**src/rtl/count_ctrl.sv**
```systemverilog
// Start/pause/clear controller for a two-digit BCD counter advanced by div_clk ticks.
// Counts 0..MAX_COUNT and rolls over with a one-cycle wrap pulse; all outputs are registered.
module count_ctrl #(
    parameter int MAX_COUNT = 19
) (
    input  logic       clk,
    input  logic       rst,
    input  logic       div_clk,
    input  logic       btn_sp,
    input  logic       btn_clr,
    output logic [3:0] ones,
    output logic [3:0] tens,
    output logic       running,
    output logic       wrap
);

    localparam logic [3:0] MAX_TENS = 4'(MAX_COUNT / 10);
    localparam logic [3:0] MAX_ONES = 4'(MAX_COUNT % 10);

    typedef enum logic [1:0] {
        IDLE  = 2'b00,
        RUN   = 2'b01,
        PAUSE = 2'b10
    } state_t;

    state_t     state_r;
    logic       div_clk_r;
    logic       btn_sp_r;
    logic       btn_clr_r;
    logic [3:0] ones_r;
    logic [3:0] tens_r;
    logic       running_r;
    logic       wrap_r;

    logic       tick_s;
    logic       sp_evt_s;
    logic       clr_evt_s;
    logic       at_max_s;
    logic [3:0] next_ones_s;
    logic [3:0] next_tens_s;

    // Rising-edge events: a held level produces exactly one event.
    always_comb begin
        tick_s    = div_clk & ~div_clk_r;
        sp_evt_s  = btn_sp  & ~btn_sp_r;
        clr_evt_s = btn_clr & ~btn_clr_r;
    end

    // BCD successor of the current count, folding back to 00 at the terminal value.
    always_comb begin
        at_max_s    = (tens_r == MAX_TENS) && (ones_r == MAX_ONES);
        next_ones_s = ones_r;
        next_tens_s = tens_r;
        if (at_max_s) begin
            next_ones_s = 4'd0;
            next_tens_s = 4'd0;
        end else if (ones_r == 4'd9) begin
            next_ones_s = 4'd0;
            next_tens_s = tens_r + 4'd1;
        end else begin
            next_ones_s = ones_r + 4'd1;
            next_tens_s = tens_r;
        end
    end

    // Control FSM with registered count, running and wrap outputs.
    always_ff @(posedge clk) begin
        if (!rst) begin
            // Edge detectors track the live inputs so release cannot fake an event.
            div_clk_r <= div_clk;
            btn_sp_r  <= btn_sp;
            btn_clr_r <= btn_clr;
            state_r   <= IDLE;
            ones_r    <= 4'd0;
            tens_r    <= 4'd0;
            running_r <= 1'b0;
            wrap_r    <= 1'b0;
        end else begin
            div_clk_r <= div_clk;
            btn_sp_r  <= btn_sp;
            btn_clr_r <= btn_clr;
            wrap_r    <= 1'b0;
            if (clr_evt_s) begin
                state_r   <= IDLE;
                ones_r    <= 4'd0;
                tens_r    <= 4'd0;
                running_r <= 1'b0;
            end else begin
                case (state_r)
                    IDLE: begin
                        ones_r <= 4'd0;
                        tens_r <= 4'd0;
                        if (sp_evt_s) begin
                            state_r   <= RUN;
                            running_r <= 1'b1;
                        end
                    end
                    RUN: begin
                        if (tick_s) begin
                            ones_r <= next_ones_s;
                            tens_r <= next_tens_s;
                            wrap_r <= at_max_s;
                        end
                        if (sp_evt_s) begin
                            state_r   <= PAUSE;
                            running_r <= 1'b0;
                        end
                    end
                    PAUSE: begin
                        // Ticks are dropped here; only a start/pause event resumes.
                        if (sp_evt_s) begin
                            state_r   <= RUN;
                            running_r <= 1'b1;
                        end
                    end
                    default: begin
                        state_r   <= IDLE;
                        ones_r    <= 4'd0;
                        tens_r    <= 4'd0;
                        running_r <= 1'b0;
                    end
                endcase
            end
        end
    end

    assign ones    = ones_r;
    assign tens    = tens_r;
    assign running = running_r;
    assign wrap    = wrap_r;

endmodule
```
**config.mk**
```make
export PLATFORM = ihp-sg13g2
export DESIGN_NAME = count_ctrl
export DESIGN_NICKNAME = d
export VERILOG_FILES = /design/src/rtl/count_ctrl.sv
export SDC_FILE = /design/constraint.sdc
export NUM_CORES = 1
export LEC_CHECK = 0
export BUFFER_PORTS_ARGS = -buffer_cell sg13g2_buf_2
export CAP_MARGIN = 20
export CORE_AREA = 18 18 81 84
export CTS_CLUSTER_DIAMETER = 80
export DETAILED_ROUTE_END_ITERATION = 8
export DIE_AREA = 0 0 99 102
export SYNTH_ARGS = -nofsm -noshare
export SYNTH_HDL_FRONTEND = slang
export SYNTH_SLANG_ARGS = --single-unit
export TNS_END_PERCENT = 10
```
**constraint.sdc**
```tcl
create_clock -name clk -period 2.7 [get_ports clk]
set_input_delay 0.27 -clock clk [delete_from_list [all_inputs] [get_ports clk]]
set_output_delay 0.27 -clock clk [all_outputs]
set_load 0.01 [all_outputs]
```
==> metrics, run 1 <==
mux contribution to synthesized area=0.0146; #FFs+latches synth=14; CP Cell Sequence=nand2_1 > nor4_2 > nand4_1 > mux2_1 > a21oi_2; Crit path required time=2.75 ns; Reg2Reg Depth=5; CP top delay family=simple AND/OR/NAND/NOR gates; CP Max Fanout=7; Routed Metal3 length=a little under 800 um; clk buf depth=2; crit start category=flip-flop; Area contributors post-synth=dfrbpq_1 55%, a21oi_1 5.8%, nor2_1 5.3%, nand2b_1 5.1%, nand2_1 4.1%; initial antenna violation count=0; Final Skew=0.000610 ns; HP Class=in -> reg; global route overflow=0; DRT antenna net count=0; number of port buffers=14; Setup CP Type=reg -> reg; Worst-Skew Late Latency=0.17 ns; Die X=about 99 um; placed cell count=98; routed len/inst=18.9 um; Final Non-Filler Cells=roughly 100; total CTS buffers=3; Metal2 Routed Length=roughly 1100 um; antenna fix cells=0; largest family of logic cells by synthesized area=simple AND/OR/NAND/NOR gates; max_slew headroom=0.883; Core ar.=4010 um2; Vias/cell=5.24; final slew viol count=0; Post-Synthesis Cells=between 70 and 80; num tapcells=0; Pre-antenna DRT Iters=2; crit share post-route=0.433; FF-to-FF Start=ones[0]; fmax=~860 MHz; FF/Latch Area=686 um2; # clock sinks=14; CTS resizes=0; fraction of layout cells with a size suffix above 1=0.208; Overall Global Routing Usage=0.0288; CP startpoint=ones[0]; H-Tree Level Count=1; P&R area growth vs syn=19.4%; Netlist cell types=23; Syn Std Cell Area=1240 um2; clk root buf=buf_2; Die Area=10100 um2; area taken by multi-input logic gates=approximately 530 um2; post-synth top area cell=dfrbpq_1; WL final=1910 um; largest net degree at the start of global routing=9; post-synth top area share=0.553; Metal4 Wirelength=55 um; Setup crit end=tens[3]; Compound-Gate Fraction of Synth Area=0.101; register area share after synthesis=0.553; outcome=finished, final reports clean; 1st-iter DRT viols=42; Crit-path slowest cell=dfrbpq_1; Worst R2R Setup Slack=about 1.5 ns; Placer Congestion=roughly 0.5; Tmin final=1.17 ns; xor and xnor area share after synthesis=0.0234; max-fanout violation count=0; worst slew pin tran=0.294 ns; Peak VDD IR=roughly 1.4 mV; # Post-CTS Setup Buffers=0; P_leak=between 150 and 200 nW; initial core utilization=0.310; drt drc=0; Critical Path Stages=5; Final Setup Violations=0; Simple-Gate Fraction of Synth Area=0.287; most frequent cells in the layout=17 x buf_2, 14 x dfrbpq_1, 14 x tiehi; Top FF cell, synth=dfrbpq_1; Crit. End Element=flip-flop; Final #Nets=108; Synth warnings=1; setup tns final=0 ns; cts hold-fix bufs=0; IO Count=15; pwr/cell area=241 nW/um2; DR vias=529; most common cell after layout, fill and taps aside=buf_2; vias in the first global route=509; final count of hold timing violations=0; filler cell count=269; Max Cap Viol=0; setup repair after global routing missed its margin=no; syn_area_per_cell=17.5 um2; Placed Instance Area=roughly 1500 um2; CTS clk-pin slew, worst paths=0.07 ns; CTS tree=built; reg2reg end=tens[3]; Buf/Inv on CP=0; Detailed Place HPWL=approximately 1500 um; Worst path max stage delay=0.27 ns; Final Instance Area=1480 um2; Rows=17; Die Y=102 um; first-pass GRT wire length=3080 um; critical path data arrival time=1.22 ns
power breakdown:
group	internal, mW	total (mW)	switching (mW)
clock network	0.0224	0.0607	0.0381
logic	0.00588	0.0155	0.00965
registers	0.279	0.281	0.00110
total	0.308	0.357	0.0489
registers in the layout, indices dropped and copies added, names as in the netlist:
register and cells:
div_clk_r 1, btn_clr_r 1, wrap 1, tens 4, state_r 2, ones 4, btn_sp_r 1
layout make-up:
type                    instances  share of cell area
clock buffers                   3              0.0184
inverters                       1             0.00367
multi-input cells              54               0.356
flip-flops and latches         14               0.463
tie cells                      14              0.0685
repair buffers                 15              0.0906
kinds of logic after synthesis:
logic type             Yosys count
buffers and inverters            2
AO/OA/AOI/OAI                   13
multiplexers                     1
other                            1
flip-flops                      14
XOR/XNOR                         2
AND/OR/NAND/NOR                 38
worst min path at each step:
stage / start / cells past startpoint / endpoint
floorplan: btn_clr / 0 / btn_clr_r
global placement: tens[3] / 2 / tens[3]
detailed placement: tens[3] / 2 / tens[3]
CTS: btn_clr / 1 / btn_clr_r
global route: btn_clr / 1 / btn_clr_r
finish: btn_clr / 1 / btn_clr_r
synth_stat cells, types with 2 or more instances:
library cell / instances
nand2b_1: 7
dfrbpq_1: 14
nand2_1: 7
nor2b_1: 3
a21oi_1: 8
nor2_1: 9
xor2_1: 2
o21ai_1: 3
nand3_1: 2
nand4_1: 3
through the flow:
| step | total power [mW] | hold WS, ns | setup WS, ns | util |
|---|---|---|---|---|
| 3_3_place_gp | 0.301 | 0.326 | 1.52 | 0.363 |
| 3_5_place_dp | 0.302 | 0.333 | 1.48 | 0.363 |
| 2_1_floorplan | 0.297 | 0.302 | 1.65 | - |
| 5_1_grt | 0.369 | 0.158 | 1.44 | 0.370 |
| 6_report | 0.357 | 0.183 | 1.53 | 0.370 |
| 4_1_cts | 0.360 | 0.172 | 1.55 | 0.370 |
metal layers:
metal	part of all wire	vias to the layer above	global-route usage
Metal1	-	302	-
Metal2	0.57	220	0.0780
Metal3	0.40	7	0.0409
Metal4	0.029	0	0
Metal5	0	-	0
No activity file was read; power rests on OpenSTA's default activity.
==> inputs of run 2 (changes only) <==
- clock period: 2.7 -> 1.2 ns (I/O delays scaled with it)
==> metrics, run 2 (synthesis results as in run 1) <==
setup repair after global routing missed its margin=no; first-pass GRT wire length=3200 um; initial antenna violation count=0; DRT antenna net count=0; H-Tree Level Count=1; WL final=1960 um; Core ar.=4010 um2; Setup CP Type=reg -> reg; Worst R2R Setup Slack=~0.13 ns; fin util=0.373; DR vias=543; hold slack final=a little under 0.03 ns; Worst-Skew Late Latency=0.17 ns; setup tns final=0 ns; Int Pwr=0.693 mW; pwr/cell area=539 nW/um2; Crit path required time=1.25 ns; CP Max Fanout=7; Overall Global Routing Usage=0.0299; fraction of layout cells with a size suffix above 1=0.204; Die Area=roughly 10000 um2; CTS resizes=0; Placer Congestion=between 0.4 and 0.5; total power=0.807 mW; P_leak=about 160 nW; Crit-path slowest cell=dfrbpq_1; Reg2Reg Depth=5; worst slew pin tran=roughly 0.41 ns; max_slew headroom=0.836; filler cell count=268; HP Class=in -> reg; Detailed Place HPWL=1590 um; critical path data arrival time=1.11 ns; outcome=finished, final reports clean; most common cell after layout, fill and taps aside=buf_2; crit start category=flip-flop; Critical Path Stages=5; 1st-iter DRT viols=56; CP Cell Sequence=nand2_1 > nor4_2 > nand4_1 > mux2_1 > a21oi_2; Die Y=102 um; drt drc=0; sequential power share=0.782; max-fanout violation count=0; most frequent cells in the layout=17 x buf_2, 14 x dfrbpq_1, 14 x tiehi; # Post-CTS Setup Buffers=0; final slew viol count=0; Crit. End Element=flip-flop; Worst path max stage delay=0.26 ns; antenna fix cells=0; fmax=938 MHz; Tmin final=roughly 1.1 ns; CTS tree=built; clk root buf=buf_2; Rows=17; Pre-antenna DRT Iters=4; CP startpoint=ones[0]; Switching Share=0.142; FF-to-FF Start=ones[0]; number of port buffers=14; Peak VDD IR=2.11 mV; initial core utilization=0.310; Die X=99 um; Final #Nets=110; # clock sinks=14; Final Setup Violations=0; final count of hold timing violations=0; Setup crit end=tens[3]; Final Skew=between 0.002 and 0.0025 ns; cts hold-fix bufs=0; Vias/cell=5.27; CTS clk-pin slew, worst paths=0.07 ns; Sw Pwr=0.114 mW; crit share post-route=0.888; IO Count=15; vias in the first global route=520; global route overflow=0; Comb power frac=0.045; Buf/Inv on CP=0; Max Cap Viol=0; reg2reg end=tens[3]; clock share of power=0.173; clk buf depth=2; placed cell count=100; routed len/inst=19.0 um; Final Non-Filler Cells=~100; total CTS buffers=3; P&R area growth vs syn=20.6%; largest net degree at the start of global routing=9; CP top delay family=simple AND/OR/NAND/NOR gates; num tapcells=0
run 2: routing by layer:
metal,GRT usage,wire length [um],vias up
Metal3,0.0438,810,10
Metal2,0.0795,1130,225
Metal1,-,-,308
Metal4,0,24,0
Metal5,0,0,-
run 2: worst min-delay path by stage:
stage / start / to / slack, ns / depth (start not counted)
finish: btn_sp / btn_sp_r / 0.03 / 1
global route: btn_clr / btn_clr_r / 0.003 / 1
CTS: btn_clr / btn_clr_r / 0.02 / 1
detailed placement: btn_clr / btn_clr_r / 0.22 / 1
global placement: btn_clr / btn_clr_r / 0.22 / 1
floorplan: btn_clr / btn_clr_r / 0.15 / 0
run 2: final cells by class:
type / instances / area [um2] / share of cell area
Sequential cell: 14 / 686 / 0.458
Multi-Input combinational cell: 54 / 528 / 0.353
Timing Repair Buffer: 17 / 149 / 0.0994
Tie cell: 14 / 102 / 0.0679
Clock buffer: 3 / 27.2 / 0.0182
Inverter: 1 / 5.44 / 0.00364
run 2: metrics by stage:
step                      setup WS [ns]  instance area, um2
after floorplan                   0.180                1340
after global placement            0.195                1470
after detailed placement          0.161                1470
after CTS                         0.145                1500
after global routing             0.0104                1500
final                             0.134                1500
run 2: power groups by stage:
stage	Sequential [mW]	Combinational (mW)	Clock, mW
floorplan	0.644	0.0249	0
global placement	0.644	0.0351	0
detailed placement	0.644	0.0361	0
CTS	0.630	0.0363	0.149
global route	0.629	0.0415	0.165
finish	0.631	0.0362	0.140
